[src/rtl/unsigned_alu_arbiter.sv]
// rtl/unsigned_alu_arbiter.sv - two-requester round-robin shared add/sub with a registered result
// SAT_EN: when defined, results that overflow or borrow saturate instead of wrapping.
module unsigned_alu_arbiter #(
    parameter int WIDTH = 8
) (
    input  logic             clk,
    input  logic             rst_n,
    input  logic             req0_valid,
    output logic             req0_ready,
    input  logic [WIDTH-1:0] req0_a,
    input  logic [WIDTH-1:0] req0_b,
    input  logic             req0_op,
    input  logic             req1_valid,
    output logic             req1_ready,
    input  logic [WIDTH-1:0] req1_a,
    input  logic [WIDTH-1:0] req1_b,
    input  logic             req1_op,
    output logic             res_valid,
    input  logic             res_ready,
    output logic             res_id,
    output logic [WIDTH-1:0] res_sum,
    output logic             res_ovf,
    output logic [7:0]       ovf_cnt
);

    typedef enum logic {EMPTY = 1'b0, FULL = 1'b1} state_t;

    state_t           state;
    state_t           state_next;
    logic             last_grant;
    logic             can_accept;
    logic             accept;
    logic             grant;
    logic [WIDTH-1:0] op_a;
    logic [WIDTH-1:0] op_b;
    logic             op_sub;
    logic [WIDTH:0]   arith;
    logic [WIDTH-1:0] sum_next;

    // rst_n gates acceptance so no ready is shown while reset is held
    assign can_accept = rst_n && ((state == EMPTY) || res_ready);
    assign grant      = (req0_valid && req1_valid) ? ~last_grant : req1_valid;
    assign accept     = can_accept && (req0_valid || req1_valid);
    assign req0_ready = accept && !grant;
    assign req1_ready = accept && grant;
    assign res_valid  = (state == FULL);

    assign op_a   = grant ? req1_a  : req0_a;
    assign op_b   = grant ? req1_b  : req0_b;
    assign op_sub = grant ? req1_op : req0_op;

    // Bit WIDTH is the carry on add and the borrow (b > a) on subtract
    assign arith = op_sub ? ({1'b0, op_a} - {1'b0, op_b})
                          : ({1'b0, op_a} + {1'b0, op_b});

`ifdef SAT_EN
    always_comb begin
        sum_next = arith[WIDTH-1:0];
        if (arith[WIDTH]) begin
            sum_next = op_sub ? '0 : '1;
        end
    end
`else
    always_comb begin
        sum_next = arith[WIDTH-1:0];
    end
`endif

    always_comb begin
        state_next = state;
        case (state)
            EMPTY: if (accept) state_next = FULL;
            FULL:  if (res_ready && !accept) state_next = EMPTY;
            default: state_next = EMPTY;
        endcase
    end

    always_ff @(posedge clk or negedge rst_n) begin
        if (!rst_n) begin
            state      <= EMPTY;
            last_grant <= 1'b1;
            res_id     <= 1'b0;
            res_sum    <= '0;
            res_ovf    <= 1'b0;
            ovf_cnt    <= 8'd0;
        end else begin
            state <= state_next;
            if (accept) begin
                last_grant <= grant;
                res_id     <= grant;
                res_sum    <= sum_next;
                res_ovf    <= arith[WIDTH];
                if (arith[WIDTH] && (ovf_cnt != 8'hFF)) begin
                    ovf_cnt <= ovf_cnt + 8'd1;
                end
            end
        end
    end

endmodule

[config.mk]
export PLATFORM = ihp-sg13g2
export DESIGN_NAME = unsigned_alu_arbiter
export DESIGN_NICKNAME = d
export VERILOG_FILES = /design/src/rtl/unsigned_alu_arbiter.sv
export SDC_FILE = /design/constraint.sdc
export NUM_CORES = 1
export LEC_CHECK = 0
export ABC_AREA = 1
export BUFFER_PORTS_ARGS = -buffer_cell sg13g2_buf_2
export CORE_ASPECT_RATIO = 0.75
export CORE_MARGIN = 30
export CORE_UTILIZATION = 40
export DETAILED_ROUTE_END_ITERATION = 8
export HOLD_SLACK_MARGIN = 0.06
export PLACE_DENSITY = 0.77
export SLEW_MARGIN = 20
export SYNTH_ARGS = -nofsm -noshare
export SYNTH_HDL_FRONTEND = slang
export SYNTH_SLANG_ARGS = --single-unit
[constraint.sdc]
create_clock -name clk -period 1.82 [get_ports clk]
set_clock_uncertainty 0.05 [all_clocks]
set_input_delay 0.091 -clock clk [delete_from_list [all_inputs] [get_ports clk]]
set_output_delay 0.091 -clock clk [all_outputs]
set_load 0.01 [all_outputs]
# Word level (Yosys, flattened, before mapping)
# Cells that the tools add are included.
[classes]
addsub = 3
n_mux = 8
eq_ne = 1
n_reduce_logical = 12
bitwise = 2
[ops]
columns = ["operator", "count"]
rows = [
  ["8-bit two-way mux", 2],
  ["8-bit by 8-bit adder with 9-bit output", 1],
  ["9-bit two-way mux", 1],
  ["8-bit by 8-bit subtractor with 9-bit output", 1],
  ["8-bit by 1-bit adder with 8-bit output, second input constant", 1],
  ["8-bit inequality test, second input constant", 1],
  ["1-bit logical AND", 7],
  ["1-bit two-way mux", 4],
  ["1-bit zero test", 2],
  ["1-bit logical OR", 2],
  ["1-bit NOT", 2],
  ["1-bit one-hot mux with 2 select lines", 1],
  ["2-bit AND reduction", 1],
]
[totals]
output_inout_bits = 21
regBits = 20
in_bits = 39
word_cells = 32

# Logic depth before layout (Yosys ltp)
# Gate-level depths: netlist of run 1.
[logic_depth]
word_depth = 8
mapped_depth = 25

# Worst setup path after synthesis of run 1
# OpenSTA, ideal clock, no wires.
[synth_timing]
path_type = "register to register"
start = "register last_grant"
end = "register ovf_cnt[0]"
setup_ns = 0.121
path_stages_with_launch = 24
path_slack_ns = -0.168
path_buffers = 0
arrival_time_ns = 1.818
path_cell_list = "dfrbpq_1 inv_4 nand2_2 nand2_2 o21ai_1 nand2_1 xor2_1 xnor2_1 nand2_2 nand2_2 nand2_2 nand2_2 nand2_2 nand2_2 nand2_2 nand2_2 nand2_2 nand2_2 nand2_2 nand2_2 nand2_2 nand3_1 nand2_1 nand2_1"
[synth_via]
elab_chain_len = 7
elab_cells_between_ends = 10
cone_classes = "2 x add/sub; 5 x mux; 1 x bitwise; 2 x reduce/logical"
[synth_lines]
columns = ["element", "line", "source"]
rows = [
  ["from (decl)", "30", "logic last_grant;"],
  ["from (signal assigned)", "89", "last_grant <= grant;"],
  ["1-bit NOT (*)", "42", "assign grant = (req0_valid && req1_valid) ? ~last_grant : req1_valid;"],
  ["1-bit two-way mux (*)", "42", ""],
  ["8-bit two-way mux, on equally long branches", "48, 49", ""],
  ["8-bit by 8-bit adder with 9-bit output or 8-bit by 8-bit subtractor with 9-bit output (tied branches)", "54, 53", ""],
  ["9-bit two-way mux (*)", "53", "assign arith = op_sub ? ({1'b0, op_a} - {1'b0, op_b})"],
  ["1-bit logical AND (*)", "93", "if (arith[WIDTH] && (ovf_cnt != 8'hFF)) begin"],
  ["2-bit AND reduction (no source line) (*)", "-", ""],
  ["to (signal assigned)", "94", "ovf_cnt <= ovf_cnt + 8'd1;"],
  ["to (decl)", "23", "output logic [7:0] ovf_cnt"],
]
# Mark *: on every way between the ends. The rest lies on a longest branch, timed or not.
# A chain may end at the register's enable or synchronous reset.

# Worst setup path after layout of run 1
[layout_timing]
start = "register last_grant"
end = "register ovf_cnt[5]"
# The elaborated chain is that of the path after synthesis.

==> qor.yml, run 1 <==
wl_per_cell_um: 21.1
cts_tree: "built"
r2r_slack_ns: -0.27
wl_um: 7190
end_kind: "register"
syn_nets: 243
grt_max_degree: 9
clock-root-buffer: "buf_4"
crit_chain: "inv_4 -> nand2_2 -> nand2_2 -> buf_2 -> o21ai_1 -> buf_2 -> inv_2 -> buf_4 -> nor2_1 -> xor2_1 -> xnor2_1 -> nand2_2 -> nand2_2 -> nand2_2 -> nand2_2 -> nand2_2 -> nand2_2 -> nand2_2 -> nand2_2 -> nand2_2 -> nand3_1 -> buf_4 -> nand2_1 -> nand2_1"
power.density_mw_per_mm2: 441
drt_iter0_drc: 65
grt-ovfl-total: 0
status: "complete, but fails checks"
start_kind: "register"
ios: 60
crit_path_frequent_cell: "nand2_2"
n_antenna_cell: 0
synthFlopType: "dfrbpq_1"
detail_route.vias_per_cell: 4.85
share_comb_of_total_power: 0.414
cp.required_ns: 1.84
well_tap_count: 0
dieArea_mm2: 0.0205
worst-path-max-fanout: 7
drv_fanout: 0
cap_violations: 0
synthCells: 204
r2r-start: "last_grant"
max_stage_delay_ns: 0.20
period_needed_ns: 2.09
max_freq_mhz: 477
numCtsBuffers: 5
cp_slowest_cell: "dfrbpq_2"
vdd_drop_max_mv: 2.85
yosysTopAreaCell: "dfrbpq_1"
setup_ws_ns: -0.275
final_common_cell: "buf_2"
cts_max_level: 2
finalSetupViolCount: 10
clockBufferDepth: 2
worstSetupPathType: "register to register"
reg2reg_depth: 24
hold_viol: 0
grt_pass1_wl_um: 11200
ys_seq_area_frac: 0.356
cts_sinks: 20
ant_nets: 0
track_usage: 0.0486
drtPass1Iterations: 4
clkTransAtPathRegs_ns: 0.04
drive_above_1_share: 0.332
clkLatencyLatePin_ns: 0.19
crit_arrival_ns: 2.11
ys_ff_latch: 20
rsz0062_at_grt: "yes"
period_share: 1.15
grt_pass1_vias: 1734
start_util: 0.425
finalMaxSlewViolations: 0
coreArea_mm2: 0.00647
preCtsSetupSlack_ns: -0.213
routed-via-count: 1649
antenna_found_initial: 0
p_switching_uw: 508
num_rows: 18
yosys_warnings: 1
p_sw_frac: 0.286
dpl.hpwl_um: 5640
seqPwrFrac: 0.465
synthTopCellsByArea: "dfrbpq_1 36%, xnor2_1 10%, nand2_1 9.0%, nand2b_1 7.9%, nand2_2 6.3%"
clockPowerShare: 0.122
maxSlewHeadroom: 0.910
final_cell_mix: "65 x buf_2, 63 x buf_1, 27 x nand2_2"
syn_avg_cell_area_um2: 13.5
synth.distinct_cells: 23
r2r_end: "ovf_cnt[5]"
syn-cell-area_mm2: 0.00275
globalplace.congestion: 0.534
violations: "negative setup slack"
die_w_um: 156
drc_errors: 0
nets: 378
tns_ns: -2.41
die_h_um: 132
tightest_slew_ns: 0.226
hold_path_class: "primary input to async pin"
p_leak_nw: 177
io_buffer_count: 59
synth_top_cell_area_share: 0.356
internal_power_mw: 1.27
syn2layout_area_growth_pct: 46.2
[registers in the layout (all words and copies together) (netlist names)]
name / count
ovf_cnt: 8
res_sum: 8
last_grant: 1
res_id: 1
res_ovf: 1
res_valid: 1
[critical path: cells and delay by family, from the launching register on]
kind	cells	cell delay [ns]
compound gates	1	0.09
xor+xnor	2	0.31
buf+inv	6	0.50
flops	1	0.20
simple gates	15	0.85
[stage by stage]
stage / instance area, um^2 / util / instances / power, mW / hold WS (ns)
2_1_floorplan: 2750 / - / 204 / 1.19 / 0.122
3_3_place_gp: 3620 / 0.560 / 303 / 1.46 / 0.190
3_5_place_dp: 3620 / 0.560 / 303 / 1.48 / 0.192
4_1_cts: 4060 / 0.628 / 354 / 1.79 / 0.0927
5_1_grt: 4020 / 0.622 / 340 / 1.90 / 0.0895
6_report: 4020 / 0.622 / 340 / 1.77 / 0.0954
[cell usage after synthesis (2+ instances only)]
cell type,count
xnor2_1,19
nand2_2,16
dfrbpq_1,20
nand3_1,17
nand2b_1,24
inv_2,2
o21ai_1,17
a21o_1,2
a21oi_2,2
nor2b_1,5
buf_1,2
inv_1,8
a21oi_1,12
nand2_1,34
nor2_1,11
xor2_1,6
[routing by layer]
layer / share of wire / track usage / vias up / wire length, um
Metal4: 0.031 / 0.00152 / 0 / 226
Metal5: 0 / 0 / - / 0
Metal2: 0.55 / 0.124 / 675 / 3970
Metal3: 0.42 / 0.0745 / 26 / 3000
Metal1: - / - / 948 / -
[what timing repair did]
| item | 4_1_cts | 5_1_grt |
|---|---|---|
| endpoints found under the hold margin | 1 | 0 |
| hold buffers | 1 | 0 |
| setup buffers | 42 | 14 |
| pin swaps | 9 | 13 |
| gates resized for setup | 8 | 13 |
| setup endpoints to repair | 10 | 17 |
[cell families (layout without fill, tap and decap cells)]
kind of cell	count (synthesis)	in the layout	share of synthesized area
multiplexers	2	2	0.0139
buffers and inverters	15	151	0.0389
AO/OA/AOI/OAI	33	33	0.115
XOR/XNOR	25	25	0.132
AND/OR/NAND/NOR	109	109	0.344
flip-flops	20	20	0.356
[area by class of cell]
type	instances	area, um^2
Fill cell	367	2450
Multi-Input combinational cell	169	1710
Timing Repair Buffer	132	1160
Sequential cell	20	982
Clock buffer	8	94.3
Inverter	11	68.9
[power groups by stage]
stage	Clock, mW	Combinational, mW	Sequential [mW]
2_1_floorplan	0	0.342	0.844
3_3_place_gp	0	0.637	0.826
3_5_place_dp	0	0.653	0.831
4_1_cts	0.223	0.743	0.824
5_1_grt	0.242	0.825	0.837
6_report	0.216	0.734	0.825
[how the worst max path moves through the flow]
stage | startpoint | endpoint | slack (ns) | depth (start not counted)
after floorplan | last_grant | ovf_cnt[0] | -0.17 | 23
after global placement | last_grant | ovf_cnt[5] | -0.13 | 27
after detailed placement | last_grant | ovf_cnt[5] | -0.21 | 24
after CTS | last_grant | ovf_cnt[5] | -0.17 | 25
after global routing | last_grant | ovf_cnt[5] | -0.44 | 24
final | last_grant | ovf_cnt[5] | -0.27 | 24
(Power assumes the default switching activity.)
==> run 2, diff against run 1 <==
- PLACE_DENSITY: 0.77 -> 0.74
- clock period: 1.82 -> 2.1 ns (I/O delays scaled with it)
==> qor.yml, run 2 (synthesis results as in run 1) <==
status: "complete, no violations"
drive_above_1_share: 0.350
cp-startpoint: "last_grant"
period_share: 0.983
final_common_cell: "buf_2"
crit_path_frequent_cell: "nand2_2"
worst-path-max-fanout: 7
dpl.hpwl_um: 5650
track_usage: 0.0442
clkLatencyLatePin_ns: 0.18
globalplace.congestion: 0.515
dieArea_mm2: 0.0205
nets: 350
routed-via-count: 1549
io_buffer_count: 59
setup_ws_ns: 0.0364
end_kind: "register"
ant_nets: 0
die_h_um: 132
numCtsBuffers: 5
p_switching_uw: 420
cts_sinks: 20
reg2reg_depth: 26
antenna_found_initial: 0
preCtsSetupSlack_ns: -0.0665
vdd_drop_max_mv: 3.57
wl_per_cell_um: 22.5
n_antenna_cell: 0
hold_viol: 0
drt_iter0_drc: 57
reg.largest.list: "ovf_cnt: 8 flops, res_sum: 8 flops"
clockPowerShare: 0.111
grt_pass1_wl_um: 10300
grt_pass1_vias: 1658
tightest_slew_ns: 0.209
crit_end: "ovf_cnt[1]"
cts_max_level: 2
well_tap_count: 0
r2r_slack_ns: 0.04
maxSlewHeadroom: 0.916
final_cell_mix: "64 x buf_2, 35 x buf_1, 26 x nand2_2"
max_stage_delay_ns: 0.20
share_comb_of_total_power: 0.403
wl_metal4_um: 119
cts_tree: "built"
coreArea_mm2: 0.00647
cp.required_ns: 2.11
wl_metal2_um: 3910
internal_power_mw: 1.04
tns_ns: 0
detail_route.vias_per_cell: 5.01
seqPwrFrac: 0.486
ios: 60
die_w_um: 156
total_power_mw: 1.46
route.metal3.wl_um: 2940
whs_ns: 0.0821
syn2layout_area_growth_pct: 36.5
wl_um: 6970
drc_errors: 0
rsz0062_at_grt: "yes"
grt_max_degree: 9
p_sw_frac: 0.287
hold_path_class: "primary input to register"
r2r-start: "last_grant"
start_kind: "register"
p_leak_nw: 184
finalSetupViolCount: 0
drv_fanout: 0
max_freq_mhz: 485
grt-ovfl-total: 0
num_rows: 18
clkTransAtPathRegs_ns: 0.04
start_util: 0.425
cp_slowest_cell: "dfrbpq_2"
worstSetupPathType: "register to register"
crit_arrival_ns: 2.08
drtPass1Iterations: 5
r2r_end: "ovf_cnt[1]"
finalMaxSlewViolations: 0
clock-root-buffer: "buf_4"
cap_violations: 0
clockBufferDepth: 2
period_needed_ns: 2.06
power.density_mw_per_mm2: 390
fin_util: 0.581
## run 2: changes by cell type in the layout (fill, tap and decap cells not counted)
cell	delta
buf_1	-28
buf_8	-2
nor2_2	-1
nor2_1	+1
nand2_2	-1
nand2_1	+1
buf_2	-1
## run 2: power by group through the flow
stage | logic (mW) | registers [mW] | clock network (mW)
final | 0.589 | 0.712 | 0.162
after detailed placement | 0.524 | 0.717 | 0
after CTS | 0.556 | 0.711 | 0.167
after global routing | 0.657 | 0.723 | 0.177
after global placement | 0.512 | 0.712 | 0
after floorplan | 0.296 | 0.730 | 0
## run 2: critical path: cells and delay by family (launching register included)
kind,cells,cell delay (ns)
AO/OA/AOI/OAI,2,0.21
buffers and inverters,3,0.22
AND/OR/NAND/NOR,21,1.28
flip-flops,1,0.20
## run 2: metal layers
metal | vias to the layer above | part of all wire | track usage
Metal5 | - | 0 | 0
Metal4 | 0 | 0.017 | 0
Metal3 | 25 | 0.42 | 0.0702
Metal2 | 637 | 0.56 | 0.111
Metal1 | 887 | - | -
## run 2: timing repair
item / CTS / global route
setup endpoints to repair: 9 / 10
hold endpoints to repair: 1 / 0
pin swaps: 7 / 19
gates resized for setup: 1 / 16
setup buffers: 15 / 16
hold buffers: 1 / 0
## run 2: worst min-delay path by stage
stage          startpoint        end  slack [ns]  cells after the start
6_report            rst_n  res_valid        0.08                      3
5_1_grt             rst_n  res_valid        0.09                      3
4_1_cts             rst_n  res_valid        0.08                      3
3_5_place_dp    res_ready  res_valid        0.22                      2
3_3_place_gp    res_ready  res_valid        0.21                      2
2_1_floorplan   res_ready  res_valid        0.14                      1
## run 2: final cells by class
type                    instances  area, um^2
clock buffers                   5        72.6
fillers                       414        2710
repair buffers                104         927
inverters                      11        68.9
flip-flops and latches         20         982
multi-input cells             169        1700
## run 2: stage by stage
stage / instances / area (um^2)
2_1_floorplan: 204 / 2750
3_3_place_gp: 274 / 3390
3_5_place_dp: 274 / 3390
4_1_cts: 294 / 3590
5_1_grt: 309 / 3750
6_report: 309 / 3750
==> run 3, diff against run 2 <==
- CORE_MARGIN: 30 -> 35
==> qor.yml, run 3 (synthesis results as in run 1) <==
p_leak_nw: 184
worstSetupPathType: "register to register"
wl_um: 8320
vdd_drop_max_mv: 3.40
period_share: 1.08
cts_tree: "built"
power.density_mw_per_mm2: 389
crit_path_frequent_cell: "nand2_2"
cts_sinks: 20
wl_per_cell_um: 24.7
dpl_cell_area_mm2: 0.00338
dieArea_mm2: 0.0235
max_stage_delay_ns: 0.19
finalSetupViolCount: 10
path_delay_family: "simple AND/OR/NAND/NOR gates"
drt_iter0_drc: 88
reg2reg_depth: 27
n_antenna_cell: 0
coreArea_mm2: 0.00650
r2r_end: "ovf_cnt[2]"
r2r_slack_ns: -0.16
grt_max_degree: 9
start_kind: "register"
routed-via-count: 1788
io_buffer_count: 59
ant_nets: 0
antenna_found_initial: 0
nets: 378
dpl.hpwl_um: 5890
total_power_mw: 1.55
reg.largest.list: "ovf_cnt: 8 flops, res_sum: 8 flops"
grt_pass1_vias: 1791
track_usage: 0.0459
final_cell_mix: "68 x buf_2, 58 x buf_1, 26 x nand2_1"
drive_above_1_share: 0.332
final_cells: 337
drv_fanout: 0
drtPass1Iterations: 4
grt_pass1_wl_um: 12100
cts_max_level: 2
cp_slowest_cell: "dfrbpq_2"
maxSlewHeadroom: 0.899
die_h_um: 142
placed_cells: 276
tns_ns: -1.44
cp.required_ns: 2.12
end_kind: "register"
status: "complete, but fails checks"
tightest_slew_ns: 0.254
num_rows: 18
clkTransAtPathRegs_ns: 0.04
period_needed_ns: 2.26
path_buf_inv: 6
fin_util: 0.613
cp.depth: 27
syn2layout_area_growth_pct: 44.9
fin_area_mm2: 0.00399
cap_violations: 0
finalMaxSlewViolations: 0
final_common_cell: "buf_2"
r2r-start: "last_grant"
start_util: 0.423
clkLatencyLatePin_ns: 0.19
crit_arrival_ns: 2.28
max_freq_mhz: 443
globalplace.congestion: 0.535
well_tap_count: 0
detail_route.vias_per_cell: 5.31
hold_viol: 0
worst-path-max-fanout: 8
grt-ovfl-total: 0
clock-root-buffer: "buf_4"
clockBufferDepth: 2
violations: "negative setup slack"
numCtsBuffers: 5
hold_path_class: "primary input to async pin"
drc_errors: 0
die_w_um: 166
setup_ws_ns: -0.159
rsz0062_at_grt: "yes"
ios: 60
run 3: timing repair:
action,CTS,global route
gates resized for setup,6,20
endpoints found under the hold margin,1,0
pin swaps,8,13
endpoints found under the setup margin,9,15
hold buffers,1,0
setup buffers,50,15
run 3: power breakdown:
group          switching, mW  internal, mW
clock                 0.0831        0.0875
combinational          0.333         0.333
sequential            0.0503         0.662
total                  0.466          1.08
run 3: final cells by class:
type                       instances  area [um^2]
timing repair buffer             132         1160
inverter                          11         68.9
sequential                        20          982
fill                             355         2510
multi-input combinational        169         1700
clock buffer                       5         72.6
run 3: metal layers:
| layer | share of wire | global-route usage | vias up | wire, um |
|---|---|---|---|---|
| Metal1 | - | - | 942 | - |
| Metal2 | 0.50 | 0.111 | 795 | 4190 |
| Metal3 | 0.45 | 0.0763 | 51 | 3760 |
| Metal4 | 0.044 | 0.000950 | 0 | 368 |
| Metal5 | 0 | 0 | - | 0 |
run 3: how the worst max path moves through the flow:
stage,slack [ns],endpoint,startpoint
3_5_place_dp,-0.07,ovf_cnt[2],last_grant
6_report,-0.16,ovf_cnt[2],last_grant
3_3_place_gp,-0.04,ovf_cnt[4],last_grant
2_1_floorplan,0.11,ovf_cnt[0],last_grant
5_1_grt,-0.31,ovf_cnt[6],last_grant
4_1_cts,0.01,ovf_cnt[2],last_grant
run 3: metrics by stage:
stage	hold WS (ns)	setup slack, ns
3_5_place_dp	0.227	-0.0707
4_1_cts	0.0942	0.0117
2_1_floorplan	0.136	0.112
3_3_place_gp	0.204	-0.0411
5_1_grt	0.0853	-0.314
6_report	0.0992	-0.159
